===== src/rtl/traffic_phase_arbiter.sv =====
// Intersection phase controller: shares green between N/S, E/W and a
// pedestrian walk phase, with min/max green, yellow and all-red timing.
module traffic_phase_arbiter #(
    parameter int CLK_DIV   = 50_000_000,
    parameter int MIN_GREEN = 10,
    parameter int MAX_GREEN = 30,
    parameter int YELLOW    = 3,
    parameter int ALL_RED   = 2,
    parameter int WALK      = 8
) (
    input  logic       clk,
    input  logic       rst_n,
    input  logic       req_ns,
    input  logic       req_ew,
    input  logic       ped_req,
    output logic [2:0] light_N,
    output logic [2:0] light_S,
    output logic [2:0] light_E,
    output logic [2:0] light_W,
    output logic       ped_walk,
    output logic [2:0] phase
);

    localparam int PW   = $clog2(CLK_DIV);
    localparam int M1   = (MAX_GREEN > WALK) ? MAX_GREEN : WALK;
    localparam int M2   = (ALL_RED > YELLOW) ? ALL_RED : YELLOW;
    localparam int TMAX = (M1 > M2) ? M1 : M2;
    localparam int TW   = $clog2(TMAX + 1);

    localparam logic [PW-1:0] PRE_LAST = PW'(CLK_DIV - 1);
    localparam logic [TW-1:0] MIN_T    = TW'(MIN_GREEN - 1);
    localparam logic [TW-1:0] MAX_T    = TW'(MAX_GREEN - 1);
    localparam logic [TW-1:0] YEL_T    = TW'(YELLOW - 1);
    localparam logic [TW-1:0] RED_T    = TW'(ALL_RED - 1);
    localparam logic [TW-1:0] WALK_T   = TW'(WALK - 1);

    localparam logic [2:0] L_RED = 3'b100;
    localparam logic [2:0] L_YEL = 3'b010;
    localparam logic [2:0] L_GRN = 3'b001;

    typedef enum logic [2:0] {
        S_ALLRED = 3'd0,
        S_NS_G   = 3'd1,
        S_NS_Y   = 3'd2,
        S_EW_G   = 3'd3,
        S_EW_Y   = 3'd4,
        S_WALK   = 3'd5
    } state_e;

    state_e          state_q, state_d;
    logic [PW-1:0]   presc_q, presc_d;
    logic [TW-1:0]   t_q, t_d;
    logic            ped_pending_q, ped_pending_d;
    logic            next_dir_q, next_dir_d;
    logic            tick;
    logic            ns_go;
    logic            ew_go;
    logic            green;
    logic            changing;

    assign tick  = (presc_q == PRE_LAST);
    assign green = (state_q == S_NS_G) || (state_q == S_EW_G);

    // Leave green only when someone else is waiting: gap-out or max-out.
    assign ns_go = (req_ew || ped_pending_q) &&
                   (((t_q >= MIN_T) && !req_ns) || (t_q >= MAX_T));
    assign ew_go = (req_ns || ped_pending_q) &&
                   (((t_q >= MIN_T) && !req_ew) || (t_q >= MAX_T));

    always_comb begin
        state_d = state_q;
        if (tick) begin
            case (state_q)
                S_ALLRED: if (t_q == RED_T)
                    state_d = ped_pending_q ? S_WALK :
                              (next_dir_q ? S_EW_G : S_NS_G);
                S_NS_G: if (ns_go) state_d = S_NS_Y;
                S_NS_Y: if (t_q == YEL_T) state_d = S_ALLRED;
                S_EW_G: if (ew_go) state_d = S_EW_Y;
                S_EW_Y: if (t_q == YEL_T) state_d = S_ALLRED;
                S_WALK: if (t_q == WALK_T)
                    state_d = next_dir_q ? S_EW_G : S_NS_G;
                default: state_d = S_ALLRED;
            endcase
        end
    end

    assign changing = (state_d != state_q);

    always_comb begin
        presc_d = tick ? '0 : presc_q + 1'b1;

        t_d = t_q;
        if (changing)
            t_d = '0;
        else if (tick && !(green && (t_q == MAX_T)))
            t_d = t_q + 1'b1;

        // Entry to WALK wins over a same-cycle button press.
        ped_pending_d = ped_pending_q;
        if (changing && (state_d == S_WALK))
            ped_pending_d = 1'b0;
        else if (ped_req && (state_q != S_WALK))
            ped_pending_d = 1'b1;

        next_dir_d = next_dir_q;
        if (changing && (state_d == S_NS_Y))
            next_dir_d = 1'b1;
        else if (changing && (state_d == S_EW_Y))
            next_dir_d = 1'b0;
    end

    always_ff @(posedge clk or negedge rst_n) begin
        if (!rst_n) begin
            state_q       <= S_ALLRED;
            presc_q       <= '0;
            t_q           <= '0;
            ped_pending_q <= 1'b0;
            next_dir_q    <= 1'b0;
        end else begin
            state_q       <= state_d;
            presc_q       <= presc_d;
            t_q           <= t_d;
            ped_pending_q <= ped_pending_d;
            next_dir_q    <= next_dir_d;
        end
    end

    always_comb begin
        light_N  = L_RED;
        light_S  = L_RED;
        light_E  = L_RED;
        light_W  = L_RED;
        ped_walk = 1'b0;
        case (state_q)
            S_NS_G: begin
                light_N = L_GRN;
                light_S = L_GRN;
            end
            S_NS_Y: begin
                light_N = L_YEL;
                light_S = L_YEL;
            end
            S_EW_G: begin
                light_E = L_GRN;
                light_W = L_GRN;
            end
            S_EW_Y: begin
                light_E = L_YEL;
                light_W = L_YEL;
            end
            S_WALK:  ped_walk = 1'b1;
            default: ped_walk = 1'b0;
        endcase
    end

    assign phase = state_q;

endmodule


===== config.mk =====
export PLATFORM = asap7
export DESIGN_NAME = traffic_phase_arbiter
export DESIGN_NICKNAME = d
export VERILOG_FILES = /design/src/rtl/traffic_phase_arbiter.sv
export SDC_FILE = /design/constraint.sdc
export NUM_CORES = 1
export LEC_CHECK = 0
export BUFFER_PORTS_ARGS = -buffer_cell BUFx2_ASAP7_75t_R
export CAP_MARGIN = 20
export CORE_UTILIZATION = 54
export CORNER = WC
export CTS_BUF_LIST = BUFx4_ASAP7_75t_R BUFx8_ASAP7_75t_R
export DETAILED_ROUTE_END_ITERATION = 10
export PLACE_DENSITY_LB_ADDON = 0.2
export SKIP_CTS_REPAIR_TIMING = 1
export SLEW_MARGIN = 15
export SYNTH_ARGS = -nofsm -noshare
export SYNTH_HDL_FRONTEND = slang
export SYNTH_SLANG_ARGS = --single-unit

===== constraint.sdc =====
# times in ps, capacitances in fF
create_clock -name clk -period 1490 [get_ports clk]
set_input_delay 298 -clock clk [delete_from_list [all_inputs] [get_ports clk]]
set_output_delay 298 -clock clk [all_outputs]
set_load 0.5 [all_outputs]

# ---- Word level (Yosys, flattened, before mapping)
# Index checks and enable logic that the tools add are counted.
dict set report word_totals {
  word_cells 66
  output_inout_bits 16
  register_bits 36
  inputBits 5
}
dict set report op_classes {
  n_eq_ne 15
  magnitude_cmp 2
  add_sub_neg 2
  n_reduce_logical 23
  n_mux 19
}
# cell n
set op_table {}
lappend op_table {{$add 26x1->26 const B} 1}
lappend op_table {{$eq 26x26->1 const B} 1}
lappend op_table {{$mux 26} 1}
lappend op_table {{$mux 3} 7}
lappend op_table {{$pmux 3 s5} 1}
lappend op_table {{$eq 3x3->1 const B} 4}
lappend op_table {{$pmux 3 s2} 2}
lappend op_table {{$logic_and 1x1->1} 10}
lappend op_table {{$mux 5} 2}
lappend op_table {{$eq 3x2->1 const B} 3}
lappend op_table {{$reduce_bool 2->1} 3}
lappend op_table {{$add 5x1->5 const B} 1}
lappend op_table {{$eq 5x1->1 const B} 1}
lappend op_table {{$eq 5x2->1 const B} 1}
lappend op_table {{$eq 5x3->1 const B} 1}
lappend op_table {{$eq 5x5->1 const B} 1}
lappend op_table {{$ge 5x4->1 const B} 1}
lappend op_table {{$ge 5x5->1 const B} 1}
lappend op_table {{$logic_or 1x1->1} 5}
lappend op_table {{$mux 1} 5}
lappend op_table {{$eq 3x1->1 const B} 1}
lappend op_table {{$logic_not 1->1} 3}
lappend op_table {{$logic_not 3->1} 1}
lappend op_table {{$ne 3x3->1} 1}
lappend op_table {{other kinds (3)} 3}

# ---- Depth between registers and ports, before layout
# Gate-level depths: netlist of run 1.
dict set report logic_depth {
  depth_word 11
  depth_mapped 11
  ltp_nobuf 9
}

# ---- Worst setup path before layout of run 1
# Ideal clock, no wire load.
dict set report synth_timing {
  kind {input port to flip-flop}
  startpoint {input port req_ns}
  endpoint {register t_q[0]}
  path_slack_ps 795.2
  setup_time_ps 33.3
  arrival_ps 661.6
  t_required_ps 1456.7
  cell_stages 8
  n_path_buf 1
  cell_sequence {OR3x1 > OA211x2 > OA21x2 > OR4x1 > XNOR2x2 > AO31x2 > OA211x2 > BUFx2}
}
dict set report synth_via {
  elab_chain_cells 9
  word_cells_on_any_way 13
  cone_classes {eq/ne (1); mux (5); reduce/logical (7)}
}
# item line_no
set synth_lines {}
lappend synth_lines {{start: declaration} 13} ;# input logic req_ns,
lappend synth_lines {{$logic_not 1->1} 66} ;# (((t_q >= MIN_T) && !req_ns) || (t_q >= MAX_T));
lappend synth_lines {{$logic_and 1x1->1} 66}
lappend synth_lines {{$logic_or 1x1->1} 66}
lappend synth_lines {{$logic_and 1x1->1} 65} ;# assign ns_go = (req_ew || ped_pending_q) &&
lappend synth_lines {{$mux 3} 77} ;# S_NS_G: if (ns_go) state_d = S_NS_Y;
lappend synth_lines {{$pmux 3 s5 *} 73} ;# case (state_q)
lappend synth_lines {{$mux 3 *} 72} ;# if (tick) begin
lappend synth_lines {{$ne 3x3->1 *} 88} ;# assign changing = (state_d != state_q);
lappend synth_lines {{$mux 5 / $reduce_bool 2->1 (equally long branches)} --}
lappend synth_lines {{end signal: assignment} 123} ;# t_q <= t_d;
lappend synth_lines {{end: declaration} 52} ;# logic [TW-1:0] t_q, t_d;
# Mark *: on every way between the ends. The rest lies on a longest branch, timed or not.
# A chain may end at the register's enable or synchronous reset.

# ---- Final worst setup path of run 1
dict set report layout_timing {
  startpoint {register state_q[2], in the netlist phase[2]}
  endpoint {output port light_W[2]}
}
dict set report layout_via {
  elab_chain_cells 2
  word_cells_on_any_way 3
  cone_classes {eq/ne (2); mux (1)}
}
# item line_no
set layout_lines {}
lappend layout_lines {{start: declaration} 50} ;# state_e state_q, state_d;
lappend layout_lines {{start signal: assignment} 121} ;# state_q <= state_d;
lappend layout_lines {{$eq 3x3->1 / $eq 3x2->1 (equally long branches)} 135} ;# case (state_q)
lappend layout_lines {{$pmux 3 s2 *} 135}
lappend layout_lines {{end: declaration} 19} ;# output logic [2:0] light_W,
# Marks and branches as above.

==> results of run 1 <==
worst max-delay path, delay by kind of cell, from the launching register on:
family / cells / cell delay (ps)
buf+inv: 3 / 134
flops: 1 / 113
simple gates: 2 / 95
logic make-up (layout without fill, tap and decap cells):
family	Yosys count	after routing	synth area share
and+or+nand+nor	91	91	0.2704
AOI/OAI and AO/OA	37	37	0.1379
buffers and inverters	44	50	0.08575
xor gates and xnor gates	16	16	0.07985
DFF	36	36	0.4247
other	1	36	0.001361
power groups by stage:
stage	Clock, W	Sequential, W	Combinational (W)
5_1_grt	0.0000149	0.0000131	0.00000165
3_3_place_gp	0	0.0000135	0.00000152
3_5_place_dp	0	0.0000135	0.00000153
4_1_cts	0.0000143	0.0000131	0.00000153
6_report	0.0000139	0.0000131	0.00000154
2_1_floorplan	0	0.0000135	0.000000923
per-layer routing:
| metal | up-vias | part of all wire | track usage |
|---|---|---|---|
| M7 | - | 0 | 0 |
| M6 | 0 | 0 | 0 |
| M5 | 0 | 0.020 | 0.02155 |
| M4 | 10 | 0.076 | 0.01982 |
| M3 | 95 | 0.50 | 0.1382 |
| M2 | 1167 | 0.40 | 0.1559 |
| M1 | 802 | - | - |
path summary, 6_finish.rpt:
check                      startpoint          end  depth (start not counted)
setup / recovery             phase[2]   light_W[2]                          5
hold / removal             presc_q[0]   presc_q[0]                          0
setup reg to reg           presc_q[0]  presc_q[25]                          8
hold reg to reg            presc_q[0]   presc_q[0]                          0
max in group asynchronous       rst_n  presc_q[25]                          1
min in group asynchronous       rst_n   presc_q[2]                          1
Yosys cell counts (all sizes together), types with 2 or more instances:
| library cell | number | area, µm² |
|---|---|---|
| AND2 | 12 | 1.050 |
| AND3 | 13 | 1.152 |
| AND4 | 2 | 0.2041 |
| AND5 | 2 | 0.2333 |
| AO21 | 6 | 0.5249 |
| AO211 | 2 | 0.4666 |
| AO32 | 2 | 0.2333 |
| BUF | 22 | 1.793 |
| DFFASRHQN | 36 | 13.65 |
| INV | 22 | 0.9623 |
| NAND2 | 11 | 0.9623 |
| NOR2 | 5 | 0.4374 |
| OA21 | 7 | 0.7144 |
| OA211 | 2 | 0.2333 |
| OAI21 | 14 | 1.633 |
| OR2 | 9 | 0.9040 |
| OR3 | 18 | 1.575 |
| OR4 | 13 | 1.371 |
| OR5 | 4 | 0.4811 |
| XNOR2 | 7 | 1.123 |
| XOR2 | 9 | 1.443 |
through the flow:
step	total power, W	cell area [µm²]	utilization	hold WS, ps
after detailed placement	0.00001505	34.96	0.6031	92.22
final	0.00002862	35.76	0.6170	93.18
after CTS	0.00002895	35.76	0.6170	92.34
after global routing	0.00002969	35.76	0.6170	95.09
after global placement	0.00001503	34.96	0.6031	92.01
after floorplan	0.00001444	33.67	-	87.14
state kept, by name, summed over array words and instances (netlist names):
register       flops
ped_pending_q      1
presc_q           26
t_q                5
phase              3
next_dir_q         1
cell type report:
| cell class | instances | area share |
|---|---|---|
| clock buffers | 6 | 0.01916 |
| repair buffers | 20 | 0.04077 |
| well taps | 56 | 0.04566 |
| tie cells | 36 | 0.04403 |
| multi-input cells | 144 | 0.4386 |
| clock inverters | 2 | 0.003261 |
| inverters | 22 | 0.02691 |
| flip-flops and latches | 36 | 0.3816 |
==> metrics.md, run 1 <==
| Metric | Value |
|---|---|
| Die X | `9.714 µm` |
| Period utilisation layout | `0.4824` |
| Routed vias | `2074` |
| Seq. cell area | `about 14 µm²` |
| Post-Route WL | `roughly 500 µm` |
| Post-Syn Area | `approximately 32 µm²` |
| Number of buffers created by CTS | `5` |
| Final Slew Violations | `0` |
| Slew @ Worst Pin | `239.5 ps` |
| TritonCTS Sinks | `36` |
| Clk pwr share | `0.487` |
| Gr usage total | `0.06881` |
| Residual DRC | `0` |
| Worst Skew | `slightly above 6 ps` |
| Total congestion overflow | `0` |
| R2R Setup Slk | `817 ps` |
| Largest net degree at the start of global routing | `37` |
| Number of global-route vias before repair | `between 1500 and 2000` |
| Post-route ant nets | `0` |
| Startpoint Class | `flip-flop` |
| Int Power | `around 0.000020 W` |
| # rows | `28` |
| Yosys cell types | `34` |
| Core area | `57.97 µm²` |
| H-tree Lvls | `2` |
| Slew HR | `0.2515` |
| Worst hold path type | `flip-flop to flip-flop` |
| Pre-CTS setup slack | `750.5 ps` |
| Placed Cells | `314` |
| Die H | `9.714 µm` |
| TritonRoute pass-1 iters | `4` |
| Area of the die | `roughly 94 µm²` |
| Synth-to-Final Area Change | `11.30%` |
| Max-cap violations | `0` |
| Ys async rst share | `1.000` |
| Post-synthesis sequential area ratio | `0.4247` |
| Routability Congestion | `0.5321` |
| Clk root buf | `BUFx4` |
| Critical path's slowest cell | `DFFASRHQNx1` |
| Final setup fails | `0` |
| Final hold violation count | `0` |
| Global-route wire length before repair | `857 µm` |
| Clock network latency to the later pin of the worst-skew pair | `roughly 80 ps` |
| Most frequent cells in the layout | `DFFASRHQNx1 (36), TIEHIx1 (36), INVx1 (22)` |
| Ys flop type | `DFFASRHQNx1` |
| Fmax | `1391 MHz` |
| Comb pwr share | `0.054` |
| Io pins | `21` |
| Crit-path max cell delay | `113 ps` |
| Sequential share of power | `0.459` |
| Synth warn | `1` |
| Worst Path Max Fanout | `9` |
| Vias/cell | `about 6.4` |
| WS Path Type | `flip-flop to output pin` |
| WL M2 | `199 µm` |
| Multi-input combinational cell area | `15.69 µm²` |
| M3 wire length | `252 µm` |
| Switching share of power | `0.2869` |
| Ant diodes | `0` |
| IO buf count | `20` |
| Final worst slack | `between 700 and 800 ps` |
| Share of layout cells above drive strength 1 | `0.3083` |
| CP endpoint kind | `output pin` |
| Cells after Synth | `225` |
| Setup TNS | `0 ps` |
| CTS max path bufs | `2` |
| Post-DP HPWL | `about 370 µm` |
| WP data arrival | `421 ps` |
| Required time of the critical path | `1192 ps` |
| Minimum clock period | `approximately 700 ps` |
| # fillers | `314` |
| Status | `finished clean` |
| Clock transition at path regs | `34 ps` |
| CTS tree | `done` |
| WL/cell | `roughly 1.6 µm` |
| FF+latch count, synth | `36` |
| M4 wire length | `38 µm` |
| Most frequent CP cell | `INVx1` |
| Static leakage | `403.6 nW` |
| Worst vdd ir | `approximately 360 µV` |
| Initial DRC Count | `55` |
| Finished Layout Cells | `322` |
| Post-layout nets | `270` |
| Initial Utilization | `0.5543` |
| Power Density | `800.1 mW/mm²` |
| Psw | `0.000008209 W` |
| Cell chain of the critical path | `INVx1 > OR3x1 > INVx1 > NOR2x1 > BUFx2` |
| Synth Area per Inst | `0.1428 µm²` |
| Unrepaired setup endpoints after global routing | `false` |
Note: power is estimated with default switching activity, not from simulation.
==> run 2: changes to the inputs <==
==> constraint.sdc (replaced) <==
# times in ps, capacitances in fF
create_clock -name clk -period 600 [get_ports clk]
set_input_delay 120 -clock clk [delete_from_list [all_inputs] [get_ports clk]]
set_output_delay 120 -clock clk [all_outputs]
set_load 0.5 [all_outputs]
==> metrics.md, run 2 (synthesis gave the netlist of run 1 again) <==
| Metric | Value |
|---|---|
| Status | `finished clean` |
| WP data arrival | `644 ps (+223 ps)` |
| Design area | `37.18 µm² (+4.0%)` |
| Slew HR | `0.2809 (+0.02945)` |
| TritonRoute pass-1 iters | `4 (unchanged)` |
| IO buf count | `20 (unchanged)` |
| Startpoint Class | `flip-flop` |
| Top reg by flops | `presc_q` |
| Post-DP HPWL | `390.6 µm (+4.2%)` |
| Number of buffers created by CTS | `5 (unchanged)` |
| Ant diodes | `0 (unchanged)` |
| Register-to-Register Path Depth | `8 (unchanged)` |
| Crit-path leading delay family | `simple AND/OR/NAND/NOR gates` |
| Max-cap violations | `0 (unchanged)` |
| Final worst slack | `8.598 ps (-762.7 ps)` |
| Final hold violation count | `0 (unchanged)` |
| Period utilisation layout | `0.9857` |
| Vias/cell | `6.155 (-4.4%)` |
| Static leakage | `435.4 nW (+7.9%)` |
| Initial DRC Count | `36 (-35%)` |
| Most common cell after layout, fill and taps aside | `BUFx2` |
| Worst Path Max Fanout | `5 (-4)` |
| Required time of the critical path | `653 ps (-539 ps)` |
| Seq. cell area | `13.65 µm² (unchanged)` |
| Worst hold path type | `input pin to asynchronous set/reset pin` |
| Crit-path max cell delay | `98 ps (-16 ps)` |
| Crit. Startpoint | `presc_q[2]` |
| Post-route ant nets | `0 (unchanged)` |
| WL/cell | `1.500 µm (-3.6%)` |
| Die H | `9.714 µm (unchanged)` |
| Die X | `9.714 µm (unchanged)` |
| # fillers | `309 (-1.6%)` |
| Fmax | `1691 MHz` |
| Routed vias | `2105 (+1.5%)` |
| Final Slew Violations | `0 (unchanged)` |
| RR Endpoint | `presc_q[19]` |
| Critical path's slowest cell | `OR5x2` |
| WS Path Type | `flip-flop to flip-flop` |
| WP buf/inv | `0 (-3)` |
| R2R Setup Slk | `9 ps (-809 ps)` |
| Power Density | `1845 mW/mm² (+130%)` |
| CTS tree | `done` |
| Number of global-route vias before repair | `1941 (+5.3%)` |
| Placement-stage cell area | `36.36 µm² (+4.0%)` |
| Core area | `57.97 µm² (unchanged)` |
| Final setup fails | `0 (unchanged)` |
| Clk root buf | `BUFx4` |
| TritonCTS Sinks | `36 (unchanged)` |
| Gr usage total | `0.07060 (+0.001783)` |
| CP endpoint kind | `flip-flop` |
| Slew @ Worst Pin | `230.1 ps (-9.424 ps)` |
| Post-Route WL | `513 µm (+2.4%)` |
| Share of layout cells above drive strength 1 | `0.3566 (+0.04837)` |
| Flip-flop count of the largest register after layout | `26 (unchanged)` |
| M4 wire length | `39 µm (+2.6%)` |
| Pre-CTS setup slack | `8.674 ps (-741.8 ps)` |
| Unrepaired setup endpoints after global routing | `false` |
| Initial Utilization | `0.5543 (unchanged)` |
| WL M2 | `198 µm (-0.50%)` |
| M3 wire length | `265 µm (+5.2%)` |
| Minimum clock period | `between 500 and 600 ps` |
| Largest net degree at the start of global routing | `37 (unchanged)` |
| Clock transition at path regs | `34 ps (about the same)` |
| Total congestion overflow | `0 (unchanged)` |
| Worst vdd ir | `747.1 µV (+110%)` |
| Synth-to-Final Area Change | `15.70%` |
| Multi-input combinational cell area | `15.69 µm² (unchanged)` |
| H-tree Lvls | `2 (unchanged)` |
| Routability Congestion | `0.5519 (+3.7%)` |
| # rows | `28 (unchanged)` |
| CTS max path bufs | `2 (unchanged)` |
| Residual DRC | `0 (unchanged)` |
| Cell chain of the critical path | `OR4x2 > OR4x2 > OR2x6 > OR5x2 > OR3x1 > OR2x2 > XOR2x2 > AND2x2` |
| Most frequent cells in the layout | `BUFx2 (39), DFFASRHQNx1 (36), TIEHIx1 (36)` |
| Post-layout nets | `290 (+7.4%)` |
| Reg-to-Reg Start | `presc_q[2]` |
| Worst Skew | `5.790 ps (-0.4407 ps)` |
| Io pins | `21 (unchanged)` |
| Most frequent CP cell | `OR4x2` |
| Global-route wire length before repair | `878 µm (+2.5%)` |
| WP depth | `8 (+3)` |
| Area of the die | `94.36 µm² (unchanged)` |
| Clock network latency to the later pin of the worst-skew pair | `80 ps (about the same)` |
==> run 2: changes by cell type in the layout (fill, tap and decap cells not counted), sizes merged <==
cell / before / now
BUF: 26 / 46
==> run 2: cell type report <==
class / instances / area share
multi-input combinational: 144 / 0.4220
tie: 36 / 0.04235
clock buffer: 6 / 0.01647
clock inverter: 2 / 0.003529
sequential: 36 / 0.3671
timing repair buffer: 40 / 0.07882
inverter: 22 / 0.02588
tap: 56 / 0.04392
==> run 2: worst reg2reg max path, stage delays in order, from the launching register on <==
cell and delay, ps:
DFFASRHQNx1 96, OR4x2 75, OR4x2 70, OR2x6 43, OR5x2 98, OR3x1 63
OR2x2 44, XOR2x2 48, AND2x2 28
==> run 2: worst max path at each step <==
stage	end	slack (ps)
floorplan	presc_q[19]	-56
global placement	presc_q[19]	16
detailed placement	presc_q[19]	9
CTS	presc_q[19]	6
global route	presc_q[19]	0.5
finish	presc_q[19]	9
==> run 2: metal layers <==
layer	track usage	part of all wire
M2	0.1573	0.39
M4	0.02024	0.076
M3	0.1443	0.52
M6	0	0
M5	0.02155	0.018
M7	0	0
==> run 2: through the flow <==
| stage | power, W | cells | TNS, ps | utilization | hold slack [ps] |
|---|---|---|---|---|---|
| after CTS | 0.00006929 | 341 | 0 | 0.6401 | 83.31 |
| after detailed placement | 0.00003679 | 333 | 0 | 0.6273 | 104.6 |
| after global routing | 0.00007145 | 342 | 0 | 0.6413 | 81.73 |
| final | 0.00006858 | 342 | 0 | 0.6413 | 82.77 |
| after global placement | 0.00003677 | 333 | 0 | 0.6273 | 103.1 |
| after floorplan | 0.00003525 | 260 | -271.3 | - | 87.11 |
==> run 2: power by group <==
group	internal [W]	switching, W
logic	0.000000438	0.00000258
clock network	0.0000149	0.0000177
registers	0.0000324	0
total	0.0000478	0.0000203
==> run 3: changes to the inputs <==
--- a/config.mk
+++ b/config.mk
@@ -9,7 +9,7 @@
 export CAP_MARGIN = 20
 export CORE_UTILIZATION = 54
 export CORNER = WC
-export CTS_BUF_LIST = BUFx4_ASAP7_75t_R BUFx8_ASAP7_75t_R
+export CTS_BUF_LIST = BUFx8_ASAP7_75t_R
 export DETAILED_ROUTE_END_ITERATION = 10
 export PLACE_DENSITY_LB_ADDON = 0.2
 export SKIP_CTS_REPAIR_TIMING = 1
==> metrics.md, run 3 (synthesis gave the netlist of run 1 again) <==
| Metric | Value |
|---|---|
| Status | `finished clean` |
| Number of buffers created by CTS | `5 (unchanged)` |
| Largest net degree at the start of global routing | `37 (unchanged)` |
| Final Slew Violations | `0 (unchanged)` |
| CTS tree | `done` |
| Worst hold path type | `input pin to asynchronous set/reset pin` |
| TritonCTS Sinks | `36 (unchanged)` |
| Core area | `57.97 µm² (unchanged)` |
| CP endpoint kind | `flip-flop` |
| Power, Total | `0.00007817 W (+14%)` |
| Worst vdd ir | `721.3 µV (-3.5%)` |
| Design area | `37.49 µm² (+0.82%)` |
| Post-layout nets | `290 (unchanged)` |
| Gr usage total | `0.07097 (+0.0003735)` |
| M4 wire length | `38 µm (-2.6%)` |
| Finished Layout Cells | `342 (unchanged)` |
| # rows | `28 (unchanged)` |
| H-tree Lvls | `2 (unchanged)` |
| Most common cell after layout, fill and taps aside | `BUFx2` |
| Flip-flop count of the largest register after layout | `26 (unchanged)` |
| WL/cell | `1.503 µm (+0.19%)` |
| Ant diodes | `0 (unchanged)` |
| Required time of the critical path | `638 ps (-14 ps)` |
| Residual DRC | `0 (unchanged)` |
| Final setup fails | `0 (unchanged)` |
| Most frequent CP cell | `OR4x2` |
| Total congestion overflow | `0 (unchanged)` |
| Placement-stage cell area | `36.36 µm² (unchanged)` |
| Area of the die | `94.36 µm² (unchanged)` |
| Clock transition at path regs | `22 ps (-12 ps)` |
| Power Density | `2085 mW/mm² (+13%)` |
| Unrepaired setup endpoints after global routing | `false` |
| Seq. cell area | `13.65 µm² (unchanged)` |
| Cell chain of the critical path | `OR4x2 > OR4x2 > OR2x6 > OR5x2 > OR3x1 > OR2x2 > XOR2x2 > AND2x2` |
| Clock network latency to the later pin of the worst-skew pair | `67 ps (-13 ps)` |
| Fmax | `1699 MHz (+0.49%)` |
| Placed Cells | `333 (unchanged)` |
| Io pins | `21 (unchanged)` |
| Post-route ant nets | `0 (unchanged)` |
| Post-Route WL | `514 µm (+0.19%)` |
| WP data arrival | `627 ps (-17 ps)` |
| Routability Congestion | `0.5519 (unchanged)` |
| Startpoint Class | `flip-flop` |
| Max-cap violations | `0 (unchanged)` |
| WS Path Type | `flip-flop to flip-flop` |
| CTS max path bufs | `2 (unchanged)` |
| Period utilisation layout | `0.9809 (-0.004771)` |
| Crit-path max cell delay | `97 ps (about the same)` |
| TritonRoute pass-1 iters | `4 (unchanged)` |
| # fillers | `308 (-0.32%)` |
| Worst Skew | `2.784 ps (-3.005 ps)` |
| Clk root buf | `BUFx8` |
| Slew @ Worst Pin | `229.1 ps (-1.045 ps)` |
| Initial DRC Count | `24 (-33%)` |
| Slew HR | `0.2842 (+0.003267)` |
| Top reg by flops | `presc_q` |
| Static leakage | `442.3 nW (+1.6%)` |
| Vias/cell | `6.251 (+1.6%)` |
| Initial Utilization | `0.5543 (unchanged)` |
| Final hold violation count | `0 (unchanged)` |
| M3 wire length | `262 µm (-1.1%)` |
| Multi-input combinational cell area | `15.69 µm² (unchanged)` |
| Number of global-route vias before repair | `1945 (+0.21%)` |
| Critical path's slowest cell | `OR5x2` |
| Die X | `9.714 µm (unchanged)` |
| IO buf count | `20 (unchanged)` |
| Setup TNS | `0 ps (unchanged)` |
| Post-DP HPWL | `390.6 µm (unchanged)` |
| Minimum clock period | `588.5 ps (-2.862 ps)` |
| Worst Path Max Fanout | `5 (unchanged)` |
| Die H | `9.714 µm (unchanged)` |
| Share of layout cells above drive strength 1 | `0.3531 (-0.003497)` |
| Most frequent cells in the layout | `BUFx2 (39), DFFASRHQNx1 (36), TIEHIx1 (36)` |
| Global-route wire length before repair | `880 µm (+0.23%)` |
| Routed vias | `2138 (+1.6%)` |
| WL M2 | `203 µm (+2.5%)` |
| Synth-to-Final Area Change | `16.65%` |
==> run 3: changes by cell type in the layout (fill, tap and decap cells not counted) <==
| cell | previous run | this run |
|---|---|---|
| INVx1 | 22 | 23 |
| BUFx4 | 6 | 0 |
| BUFx8 | 0 | 5 |
==> run 3: metal layers <==
layer,part of all wire,track usage,vias to the layer above
M1,-,-,842
M2,0.39,0.1577,1192
M3,0.51,0.1447,93
M4,0.074,0.02024,11
M5,0.018,0.02287,0
M6,0,0,0
M7,0,0,-
==> run 3: final timing paths <==
path	from	end	cells after the start	slack, ps
setup / recovery	presc_q[2]	presc_q[19]	8	11
hold / removal	rst_n	presc_q[23]	1	99
setup reg to reg	presc_q[2]	presc_q[19]	8	11
hold reg to reg	presc_q[23]	presc_q[23]	2	106
max in group asynchronous	rst_n	t_q[4]	1	455
min in group clk	ped_req	ped_pending_q	4	101
==> run 3: where the power goes <==
part	total [W]	switching (W)	internal [W]
logic	0.00000337	0.00000258	0.000000438
clock network	0.0000421	0.0000189	0.0000232
registers	0.0000327	0	0.0000326
==> run 3: per-stage QoR <==
step | util | hold slack, ps | worst slack, ps
detailed placement | 0.6273 | 104.6 | 8.674
global placement | 0.6273 | 103.1 | 15.77
global route | 0.6466 | 100.8 | 1.154
CTS | 0.6454 | 100.2 | 7.729
finish | 0.6466 | 99.12 | 11.46
floorplan | - | 87.11 | -56.29
==> run 3: layout make-up <==
cell class	count	area share
clock buffers	5	0.02334
inverters	22	0.02567
flip-flops and latches	36	0.3641
well taps	56	0.04356
repair buffers	40	0.07818
clock inverters	3	0.004667
multi-input cells	144	0.4185
tie cells	36	0.04201
==> run 3: worst max-delay path, delay by kind of cell (launching register included) <==
kind | cells | cell delay (ps)
xor gates and xnor gates | 1 | 48
DFF | 1 | 93
and+or+nand+nor | 7 | 419
